File: src/rtl/fsm_xy_pkg.sv
// fsm_xy_pkg
//   Shared definitions for the x/y practice FSM and the driver that exercises it.
//   Contents:
//     state_t / SA..SD  2-bit FSM state encoding
//     mode_t            driver sequencing modes
//     qval()            registered-output value produced from a given state
//     next_state()      FSM transition function on inputs x, y
package fsm_xy_pkg;

  typedef logic [1:0] state_t;

  localparam state_t SA = 2'd0;
  localparam state_t SB = 2'd1;
  localparam state_t SC = 2'd2;
  localparam state_t SD = 2'd3;

  typedef enum logic [1:0] {
    MODE_IDLE  = 2'd0,
    MODE_DRIVE = 2'd1,
    MODE_DONE  = 2'd2
  } mode_t;

  // q is high in SA and SD, low in SB and SC.
  function automatic logic qval(input state_t s);
    return (s == SA) || (s == SD);
  endfunction

  function automatic state_t next_state(input state_t s, input logic x, input logic y);
    state_t n;
    n = SA;
    case (s)
      SA: n = (x | y) ? SB : SC;
      SB: n = y ? SC : SB;
      SC: begin
        if (!y)     n = SD;
        else if (x) n = SA;
        else        n = SC;
      end
      default: n = SA;
    endcase
    return n;
  endfunction

endpackage

File: src/rtl/fsm_xy_path.sv
// fsm_xy_path
//   Combinational x/y selection for the driver.
//   When active, produces the first move of the shortest path from the current
//   model state toward the target; repeated each cycle this walks the whole
//   path, because every two-move path passes through a state whose own first
//   move completes it. When inactive, produces the idle vector for the state.
//   Ports:
//     state_i   current model state
//     target_i  requested target state
//     active_i  1 = follow path table, 0 = idle table
//     x_o, y_o  FSM inputs for this cycle
module fsm_xy_path
  import fsm_xy_pkg::*;
(
  input  state_t state_i,
  input  state_t target_i,
  input  logic   active_i,
  output logic   x_o,
  output logic   y_o
);

  logic [1:0] path_xy;
  logic [1:0] idle_xy;

  // Path table: {x,y} of the first move from state_i toward target_i.
  // Diagonal entries (state == target) are only hit if the model drifted onto
  // the target while the request was being accepted; they pick a move that
  // either holds the state or starts a loop back to it.
  always_comb begin
    path_xy = 2'b00;
    case (state_i)
      SA: begin
        case (target_i)
          SB:      path_xy = 2'b10;
          default: path_xy = 2'b00;  // SC directly, SD and SA via SC
        endcase
      end
      SB: begin
        case (target_i)
          SB:      path_xy = 2'b00;  // hold
          default: path_xy = 2'b01;  // all other targets pass through SC
        endcase
      end
      SC: begin
        case (target_i)
          SA:      path_xy = 2'b11;
          SB:      path_xy = 2'b11;  // via SA
          SC:      path_xy = 2'b01;  // hold
          default: path_xy = 2'b00;  // SD
        endcase
      end
      default: path_xy = 2'b00;      // SD always exits to SA
    endcase
  end

  // Idle table: SB and SC hold; SA falls to SC; SD returns to SA.
  always_comb begin
    idle_xy = 2'b00;
    if (state_i == SC) idle_xy = 2'b01;
  end

  assign {x_o, y_o} = active_i ? path_xy : idle_xy;

endmodule

File: src/rtl/fsm_xy_driver.sv
// fsm_xy_driver
//   Stimulus/checker companion for the x/y practice FSM. Accepts a target
//   state over valid/ready, steers x,y along the shortest path to it, tracks
//   the FSM with a cycle-accurate model and checks the returned q.
//   Ports:
//     Clk, Rst             clock (rising edge), synchronous active-high reset
//     req_valid/req_state  target request; req_ready high only in IDLE
//     x, y                 FSM inputs (combinational from registered state)
//     q_in                 FSM registered output
//     model_state          driver's copy of the FSM state
//     done, steps          completion pulse and move count of last request
//     err, err_cnt         sticky mismatch flag and saturating mismatch count
//
//   mode       | meaning
//   -----------+-----------------------------------------------------------
//   MODE_IDLE  | ready for a request; idle vector keeps the model parked
//   MODE_DRIVE | walking toward target_q, one move per cycle
//   MODE_DONE  | done pulse cycle; idle vector; not ready
module fsm_xy_driver
  import fsm_xy_pkg::*;
#(
  parameter int ERR_W    = 8,
  parameter bit CHECK_EN = 1'b1
) (
  input  logic             Clk,
  input  logic             Rst,
  input  logic             req_valid,
  input  logic [1:0]       req_state,
  output logic             req_ready,
  output logic             x,
  output logic             y,
  input  logic             q_in,
  output logic [1:0]       model_state,
  output logic             done,
  output logic [1:0]       steps,
  output logic             err,
  output logic [ERR_W-1:0] err_cnt
);

  mode_t            mode_q;
  state_t           model_q;
  state_t           model_d;
  state_t           target_q;
  logic             expq_q;
  logic [1:0]       step_q;
  logic [1:0]       step_inc;
  logic [1:0]       steps_q;
  logic             done_q;
  logic             err_q;
  logic [ERR_W-1:0] err_cnt_q;
  logic             mismatch;

  fsm_xy_path u_path (
    .state_i  (model_q),
    .target_i (target_q),
    .active_i (mode_q == MODE_DRIVE),
    .x_o      (x),
    .y_o      (y)
  );

  // The model advances on whatever vector is driven, in every mode.
  assign model_d  = next_state(model_q, x, y);
  assign mismatch = CHECK_EN && (q_in != expq_q);
  // Paths are at most two moves; saturate so a stray loop cannot wrap to 0.
  assign step_inc = (step_q == 2'd3) ? 2'd3 : step_q + 2'd1;

  always_ff @(posedge Clk) begin
    if (Rst) begin
      mode_q    <= MODE_IDLE;
      model_q   <= SA;
      target_q  <= SA;
      expq_q    <= 1'b1;
      step_q    <= 2'd0;
      steps_q   <= 2'd0;
      done_q    <= 1'b0;
      err_q     <= 1'b0;
      err_cnt_q <= '0;
    end else begin
      model_q <= model_d;
      expq_q  <= qval(model_q);
      done_q  <= 1'b0;

      if (mismatch) begin
        err_q <= 1'b1;
        if (err_cnt_q != {ERR_W{1'b1}}) err_cnt_q <= err_cnt_q + ERR_W'(1);
      end

      case (mode_q)
        MODE_IDLE: begin
          if (req_valid) begin
            if (req_state == model_q) begin
              mode_q  <= MODE_DONE;
              done_q  <= 1'b1;
              steps_q <= 2'd0;
            end else begin
              mode_q   <= MODE_DRIVE;
              target_q <= req_state;
              step_q   <= 2'd0;
            end
          end
        end
        MODE_DRIVE: begin
          step_q <= step_inc;
          if (model_d == target_q) begin
            mode_q  <= MODE_DONE;
            done_q  <= 1'b1;
            steps_q <= step_inc;
          end
        end
        default: mode_q <= MODE_IDLE;
      endcase
    end
  end

  assign req_ready   = (mode_q == MODE_IDLE);
  assign model_state = model_q;
  assign done        = done_q;
  assign steps       = steps_q;
  assign err         = err_q;
  assign err_cnt     = err_cnt_q;

endmodule
File: config.mk
export PLATFORM = asap7
export DESIGN_NAME = fsm_xy_driver
export DESIGN_NICKNAME = d
export VERILOG_FILES = /design/src/rtl/fsm_xy_pkg.sv /design/src/rtl/fsm_xy_path.sv /design/src/rtl/fsm_xy_driver.sv
export SDC_FILE = /design/constraint.sdc
export NUM_CORES = 1
export LEC_CHECK = 0
export BUFFER_PORTS_ARGS = -buffer_cell BUFx3_ASAP7_75t_R
export CAP_MARGIN = 10
export CORE_MARGIN = 2.5
export CORE_UTILIZATION = 45
export CORNER = TC
export DETAILED_ROUTE_END_ITERATION = 8
export PLACE_DENSITY = 0.65
export SLEW_MARGIN = 40
export SYNTH_ARGS = -nofsm -noshare
export SYNTH_HDL_FRONTEND = slang
export SYNTH_HIERARCHICAL = 1
export SYNTH_MINIMUM_KEEP_SIZE = 0
export SYNTH_SLANG_ARGS = --single-unit
File: constraint.sdc
# times in ps, capacitances in fF
create_clock -name Clk -period 417 [get_ports Clk]
set_clock_uncertainty 5 [all_clocks]
set_input_delay 0 -clock Clk [delete_from_list [all_inputs] [get_ports Clk]]
set_output_delay 0 -clock Clk [all_outputs]
set_load 0.5 [all_outputs]
==> results of run 1 <==
==> cell usage in the layout, fill, tap and decap left out, types with 5 or more instances in the layout <==
cell type  netlist  final
OA211x2          6      6
DFFHQNx1        21     21
NAND2x1          9      9
BUFx3            1     25
BUFx2            2     14
AO21x1           7      7
NOR2x1           7      7
OA21x2           7      7
INVx1           26     26
AND3x1           8      8
OR2x2            5      5
==> sequential cells by signal, indices dropped and copies added, names as in the netlist <==
| register | cells |
|---|---|
| err | 1 |
| target_q | 2 |
| step_q | 2 |
| mode_q | 2 |
| err_cnt | 8 |
| model_state | 2 |
| steps | 2 |
| expq_q | 1 |
| done | 1 |
==> layer usage <==
layer | GRT usage, % | share of wire [%] | vias to the layer above
M2 | 6.40 | 41 | 624
M5 | 0.696 | 2.2 | 0
M3 | 6.52 | 47 | 46
M7 | 0 | 0 | -
M4 | 2.08 | 9.0 | 11
M1 | - | - | 517
M6 | 0 | 0 | 0
==> synthesized netlist by cell type <==
cell and count:
BUFx2 2, BUFx3 1, XNOR2x2 3, OA21x2 7, NAND2x1 9, AND3x1 8
INVx3 1, INVx1 26, AO22x2 1, XNOR2x1 1, BUFx6f 1, XOR2x2 4
OA211x2 6, AOI21x1 4, AND2x2 4, AND4x1 4, OAI21x1 3, OR4x1 4
AOI211x1 1, OR2x2 5, OR3x1 4, XOR2x1 1, AO21x1 7, MAJx2 1
AO32x1 1, NOR2x1 7, DFFHQNx1 21, BUFx4f 1, INVx2 1
==> final timing paths <==
| kind | slack, ps | endpoint | from |
|---|---|---|---|
| max | 46 | steps[0] | mode_q[0] |
| min | 9 | target_q[0] | req_state[0] |
| max reg2reg | 46 | steps[0] | mode_q[0] |
| min reg2reg | 51 | err_cnt[7] | err_cnt[7] |
==> worst min-delay path: stages <==
cell     delay [ps]
BUFx2            15
BUFx3            17
BUFx2            17
OA211x2          30
==> per-stage QoR <==
step | power (uW) | cells | worst slack, ps
final | 261 | 215 | 46.4
after global routing | 272 | 215 | 30.9
after CTS | 264 | 215 | 46.5
after detailed placement | 235 | 201 | 50.6
after global placement | 234 | 201 | 53.7
after floorplan | 210 | 139 | 41.8
==> logic make-up (layout without fill, tap and decap cells) <==
logic type / Yosys count / count (layout) / synth area share [%]
compound gates: 30 / 30 / 19.5
simple gates: 45 / 45 / 24.1
flops: 21 / 21 / 36.4
xor+xnor: 9 / 9 / 8.75
buf+inv: 33 / 67 / 10.5
fa+ha+maj: 1 / 1 / 0.780
==> area by class of cell <==
cell class / count / area (sq um) / share of cell area (%)
inverter: 28 / 1.27 / 6.11
tap: 42 / 1.22 / 5.90
timing repair buffer: 35 / 2.92 / 14.0
sequential: 21 / 6.12 / 29.5
multi-input combinational: 85 / 8.94 / 43.0
clock buffer: 4 / 0.292 / 1.40
==> power breakdown <==
group / total [uW] / internal, uW / switching [uW] / leakage (uW)
sequential: 93.8 / 82.3 / 11.6 / 0.00467
clock: 27.6 / 9.82 / 17.8 / 0.000273
combinational: 140 / 73.6 / 66.0 / 0.0140
==> timing repair <==
item                                    4_1_cts  5_1_grt
endpoints found under the setup margin        0        0
hold buffers                                 10        0
hold endpoints to repair                     10        0
==> flow_metrics.tcl, run 1 <==
set metrics [dict create \
    status "complete, no violations" \
    cts_resized 0 \
    cts_num_sinks 21 \
    n_antenna_cell 0 \
    end_kind "register" \
    timing.hold.ws_ps 9.29 \
    min_period_over_period_pct 88.9 \
    place_congestion 0.477 \
    setup_tns_ps 0 \
    rsz0062_at_grt "false" \
    crit_path_max_incr_delay_ps 66 \
    portBuffers 22 \
    clk_pin_slew_ps 35 \
    ir_drop_uv 2840 \
    grt-ovfl-total 0 \
    maxCapViolCount 0 \
    core_sq_um 34.3 \
    setup_viol 0 \
    synthesis.area_sq_um 16.8 \
    final_util_pct 60.5 \
    netlist-cell-type-count 29 \
    crit_family "compound AO/OA/AOI/OAI gates" \
    worstPathArrival_ps 402 \
    die_w_um 11.1 \
    synth_warnings 33 \
    cts_buffer_depth 2 \
    yosys.area.top_type "DFFHQNx1" \
    hp-class "primary input to register" \
    min_period_ps 371 \
    m3WireLength_um 152 \
    synth_fp_nets 145 \
    worst-path-buf-inv 3 \
    cts_tree "done" \
    cts-root-buf "BUFx2" \
    grt_pass1_wl_um 526 \
    yosys.area.top_type_share_pct 36.4 \
    slew_headroom_pct 63.3 \
    path_cells "INVx1 -> NAND2x1 -> INVx1 -> AND3x1 -> NOR2x1 -> AO22x2 -> INVx1 -> OA211x2 -> AO32x1 -> OA21x2 -> AND4x1 -> OA21x2" \
    grt_use_total_pct 3.23 \
    clock_latency_ps 47 \
    cpMaxStageDelayCell "DFFHQNx1" \
    final_area_sq_um 20.8 \
    numCtsBuffers 3 \
    crit_cells 12 \
    worstPathMaxFanout 9 \
    synth_cells 139 \
    cp_data_required_time_ps 448 \
    via_per_inst 5.57 \
    slew_violations 0 \
    area_growth_pct 23.4 \
    path_class "register to register" \
    rows 21 \
    drive_above_1_share_pct 41.6 \
    start_util_pct 49.1 \
    drc 0 \
    ys_top_cells_by_area "DFFHQNx1 (36%), INVx1 (6.8%), NAND2x1 (4.7%)" \
    nFillCells 198 \
    wl_m2_um 132 \
    post_dp_cell_area_sq_um 19.7 \
    routed-wl-m4_um 29 \
    nNetsFinal 180 \
    avgRoutedWirePerCell_um 1.50 \
    p_per_area_nw_per_um2 12600 \
    cts_setup_buffers 0 \
    p_leak_uw 0.0190 \
    antenna_left 0 \
    synth.avg_cell_area_sq_um 0.121 \
    fmaxAchievable_mhz 2700 \
    dr_total_vias 1198 \
    synth_seq_cells 21 \
    worstMarginPinSlew_ps 117 \
    drt_iter0_drc 22 \
    hold_violations 0 \
    die-area_sq_um 124 \
    hold_depth 4 \
    grt_max_degree 17 \
    die_h_um 11.1 \
    io_pins 23 \
    cp_common_cell "INVx1" \
    ys_seq_area_share_pct 36.4 \
    dp_hpwl_um 254 \
    dr.pass1.iters 2 \
    htreeDepth 1 \
    routed_wl_um 322 \
    grt_pass1_vias 1180 \
    startpoint_type "register" \
    r2r_cells 12 \
]
(Power assumes the default switching activity.)
==> run 2: changes to the inputs <==
CORE_MARGIN = default   (was 2.5)
MAX_ROUTING_LAYER = M5   (was default)
==> run 2 against run 1 <==
  * Via count up 0.17%
  * Final area up 0.91%
  * Setup slack gained 1.7 ps
  * Utilization down 2.2 points
  * Sequential share of layout area decreased by 0.27 points
  * Routed wire length decreased by 15%
  * Worst hold slack worse by 3.1 ps
  * Fmax rose by 0.45%
==> flow_metrics.tcl, run 2 (same netlist as run 1, synthesis figures left out) <==
set metrics [dict create \
    dr.pass1.iters 3 \
    worstPathMaxFanout 9 \
    ir_drop_uv 2810 \
    maxCapViolCount 0 \
    grt_max_degree 17 \
    rsz0062_at_grt "false" \
    rrSetupSlack_ps 48 \
    crit_start "mode_q[0]" \
    nNetsFinal 180 \
    setup_viol 0 \
    power.total_uw 268 \
    numCtsBuffers 3 \
    layout.cells.most_common "INVx1" \
    die_h_um 8.11 \
    grt_pass1_vias 1179 \
    post_dp_cell_area_sq_um 19.8 \
    status "complete, no violations" \
    top_layer_used "M5" \
    grt_pass1_wl_um 485 \
    antenna_left 0 \
    grt-ovfl-total 0 \
    slew_headroom_pct 64.1 \
    cp_data_required_time_ps 451 \
    p_leak_uw 0.0193 \
    final_cell_mix "INVx1 (26), BUFx3 (25), DFFHQNx1 (21)" \
    hp-class "primary input to register" \
    r2r_cells 12 \
    path_class "register to register" \
    final_util_pct 58.3 \
    cts-root-buf "BUFx2" \
    wl_m2_um 119 \
    drc 0 \
    area_growth_pct 24.5 \
    setup_tns_ps 0 \
    clk_pin_slew_ps 38 \
    end_kind "register" \
    cts_resized 0 \
    r2r_start "mode_q[0]" \
    reg2reg_to "steps[0]" \
    grt_use_total_pct 7.32 \
    fmaxAchievable_mhz 2710 \
    post-place-cells 203 \
    startpoint_type "register" \
    die-area_sq_um 65.8 \
    m3WireLength_um 133 \
    dp_hpwl_um 218 \
    io_pins 23 \
    die_w_um 8.11 \
    hold_violations 0 \
    nFillCells 210 \
    routed-wl-m4_um 12 \
    via_per_inst 5.53 \
    avgRoutedWirePerCell_um 1.27 \
    worstMarginPinSlew_ps 115 \
    cts_tree "done" \
    p_per_area_nw_per_um2 12800 \
    endpoint "steps[0]" \
    n_antenna_cell 0 \
    clock_latency_ps 48 \
    seq_area_sq_um 6.12 \
    largest_reg_flops 8 \
    worstPathArrival_ps 403 \
    start_util_pct 46.8 \
    core_sq_um 35.9 \
    drive_above_1_share_pct 41.6 \
    min_period_over_period_pct 88.5 \
    slew_violations 0 \
    rows 22 \
    place_congestion 0.520 \
    final_area_sq_um 21.0 \
    drt_iter0_drc 13 \
    stdcell_count 217 \
    min_period_ps 369 \
    multi_input_area_sq_um 8.94 \
    routed_wl_um 275 \
    dr_total_vias 1200 \
    portBuffers 22 \
    htreeDepth 1 \
    cts_buffer_depth 2 \
    cts_num_sinks 21 \
]
==> run 2: cell types whose count changed in the layout (fill, tap and decap cells not counted) <==
cell / change
BUFx10: +1
BUFx2: -1
==> run 2: cell type report <==
type,instances,area share [%]
Clock buffer,4,2.02
Inverter,28,6.05
Multi-Input combinational cell,85,42.7
Sequential cell,21,29.2
Tap cell,44,6.12
Timing Repair Buffer,35,13.9
==> run 2: stage by stage <==
stage	worst slack (ps)	hold WS, ps
after floorplan	41.8	14.4
after detailed placement	49.7	15.5
final	48.1	6.21
after CTS	49.8	6.19
after global placement	52.5	15.1
after global routing	35.5	7.16
==> run 2: per-layer routing <==
| layer | vias up | track usage, % |
|---|---|---|
| M5 | 0 | 2.49 |
| M3 | 48 | 11.3 |
| M1 | 517 | - |
| M4 | 12 | 0.936 |
| M7 | - | - |
| M6 | 0 | - |
| M2 | 623 | 12.5 |
==> run 2: worst min-delay path by stage <==
stage | startpoint | to | slack [ps] | cells past startpoint
after floorplan | req_state[0] | target_q[0] | 14 | 1
after global placement | Rst | err_cnt[7] | 15 | 2
after CTS | Rst | step_q[0] | 6 | 5
after global routing | req_state[1] | target_q[1] | 7 | 4
final | Rst | step_q[0] | 6 | 5
after detailed placement | Rst | err_cnt[7] | 15 | 2
==> run 2: timing repair <==
action / CTS / global route
setup buffers: 0 / 0
hold buffers: 10 / 0
endpoints found under the hold margin: 10 / 0
==> run 2: power by group <==
group | switching [uW] | internal (uW) | total, uW
clock network | 18.7 | 17.5 | 36.2
registers | 11.7 | 82.2 | 94.0
logic | 64.5 | 73.0 | 138
total | 95.0 | 173 | 268
==> run 2: worst max-delay path, stage by stage (launching register included) <==
cell	delay (ps)
DFFHQNx1	66
INVx1	23
NAND2x1	14
INVx1	15
AND3x1	28
NOR2x1	10
AO22x2	42
INVx1	18
OA211x2	28
AO32x1	25
OA21x2	31
AND4x1	32
OA21x2	22
==> run 3: changes to the inputs <==
PLACE_DENSITY = 0.68   (was 0.65)
==> run 3 against run 2 <==
  * Clock power fell by 24%
  * Utilization is 0.37 points lower
  * First-iteration DRC count rose by 54%
  * Flip-flop and latch count unchanged
  * Global-route usage down 0.37 points
  * Worst hold slack better by 3.0 ps
  * Register-to-register slack got worse by 13 ps
  * Count of clock-buffer cells in the layout stayed put
  * Critical path type unchanged
  * Largest power group unchanged
==> flow_metrics.tcl, run 3 (same netlist as run 1, synthesis figures left out) <==
set metrics [dict create \
    status "complete, no violations" \
    worstPathArrival_ps 417 \
    p_per_area_nw_per_um2 12400 \
    slew_violations 0 \
    dr.pass1.iters 2 \
    dp_hpwl_um 212 \
    m3WireLength_um 133 \
    routed-wl-m4_um 15 \
    portBuffers 22 \
    grt-ovfl-total 0 \
    core_sq_um 35.9 \
    rsz0062_at_grt "false" \
    ir_drop_uv 3000 \
    place_congestion 0.568 \
    cts_setup_buffers 0 \
    clk_pin_slew_ps 36 \
    end_kind "register" \
    cts_buffer_depth 2 \
    antenna_left 0 \
    cp_common_cell "INVx1" \
    setup_tns_ps 0 \
    fmaxAchievable_mhz 2620 \
    nNetsFinal 180 \
    cts_hold_buf 10 \
    start_util_pct 46.8 \
    path_cells "INVx1 -> NAND2x1 -> INVx1 -> AND3x1 -> NOR2x1 -> AO22x2 -> XOR2x1 -> AND4x1 -> OR4x1 -> OA21x2 -> AO21x1 -> AOI21x1 -> BUFx2" \
    min_period_over_period_pct 91.6 \
    grt_use_total_pct 6.94 \
    numCtsBuffers 3 \
    routed_wl_um 274 \
    drive_above_1_share_pct 41.6 \
    die_h_um 8.11 \
    cp_data_required_time_ps 452 \
    drc 0 \
    grt_max_degree 17 \
    maxCapViolCount 0 \
    n_antenna_cell 0 \
    path_class "register to register" \
    cpMaxStageDelayCell "DFFHQNx1" \
    layout.cells.most_common "INVx1" \
    die_w_um 8.11 \
    worstMarginPinSlew_ps 115 \
    grt_pass1_wl_um 463 \
    slew_headroom_pct 64.2 \
    via_per_inst 5.61 \
    cts-root-buf "BUFx2" \
    p_leak_uw 0.0190 \
    wl_m2_um 117 \
    setup_viol 0 \
    post_dp_cell_area_sq_um 19.8 \
    crit_path_max_incr_delay_ps 66 \
    die-area_sq_um 65.8 \
    rows 22 \
    grt_pass1_vias 1121 \
    htreeDepth 1 \
    final_area_sq_um 20.8 \
    area_growth_pct 23.7 \
    worstPathMaxFanout 9 \
    io_pins 23 \
    cts_resized 0 \
    drt_iter0_drc 20 \
    startpoint_type "register" \
    avgRoutedWirePerCell_um 1.26 \
    cts_num_sinks 21 \
    dr_total_vias 1217 \
    min_period_ps 382 \
    hold_violations 0 \
    cts_tree "done" \
    hp-class "primary input to register" \
    largest_reg_flops 8 \
    final_cell_mix "INVx1 (26), BUFx3 (25), DFFHQNx1 (21)" \
    clock_latency_ps 47 \
]
[run 3: cell types whose count changed in the layout (fill, tap and decap cells not counted)]
cell / before / now
BUFx10: 1 / 0
BUFx2: 13 / 14
[run 3: final cells by class]
class,instances,area (sq um)
timing repair buffer,35,2.92
tap,44,1.28
inverter,28,1.27
fill,203,15.1
sequential,21,6.12
clock buffer,4,0.292
multi-input combinational,85,8.94
[run 3: worst max-delay path: cells and delay by family, from the launching register on]
family | cells | cell delay (ps)
buf+inv | 3 | 57
compound gates | 4 | 106
simple gates | 5 | 108
flops | 1 | 66
xor+xnor | 1 | 31
[run 3: layer usage]
| layer | GRT usage [%] | part of all wire, % |
|---|---|---|
| M7 | - | 0 |
| M6 | - | 0 |
| M5 | 1.90 | 2.9 |
| M4 | 1.19 | 5.5 |
| M3 | 10.7 | 49 |
| M2 | 12.1 | 43 |
[run 3: final timing paths]
kind / start / to / slack [ps] / cells after the start
worst max-delay path: mode_q[0] / steps[1] / 35 / 13
worst max register to register: mode_q[0] / steps[1] / 35 / 13
worst min register to register: err_cnt[7] / err_cnt[7] / 52 / 1
worst min-delay path: Rst / step_q[0] / 9 / 5
[run 3: where the power goes]
group	internal (uW)	total (uW)	switching [uW]
sequential	82.2	93.6	11.4
clock	9.82	27.6	17.8
combinational	73.1	138	64.7
total	165	259	93.8
[run 3: metrics by stage]
stage | util [%] | std cells | setup WS [ps] | total power [uW] | hold WS, ps
2_1_floorplan | - | 139 | 41.8 | 210 | 14.4
3_5_place_dp | 55.1 | 203 | 50.9 | 233 | 16.0
6_report | 58.0 | 217 | 35.0 | 259 | 9.24
5_1_grt | 58.0 | 217 | 23.4 | 268 | 7.62
4_1_cts | 58.0 | 217 | 37.8 | 260 | 8.55
3_3_place_gp | 55.1 | 203 | 53.0 | 232 | 16.0
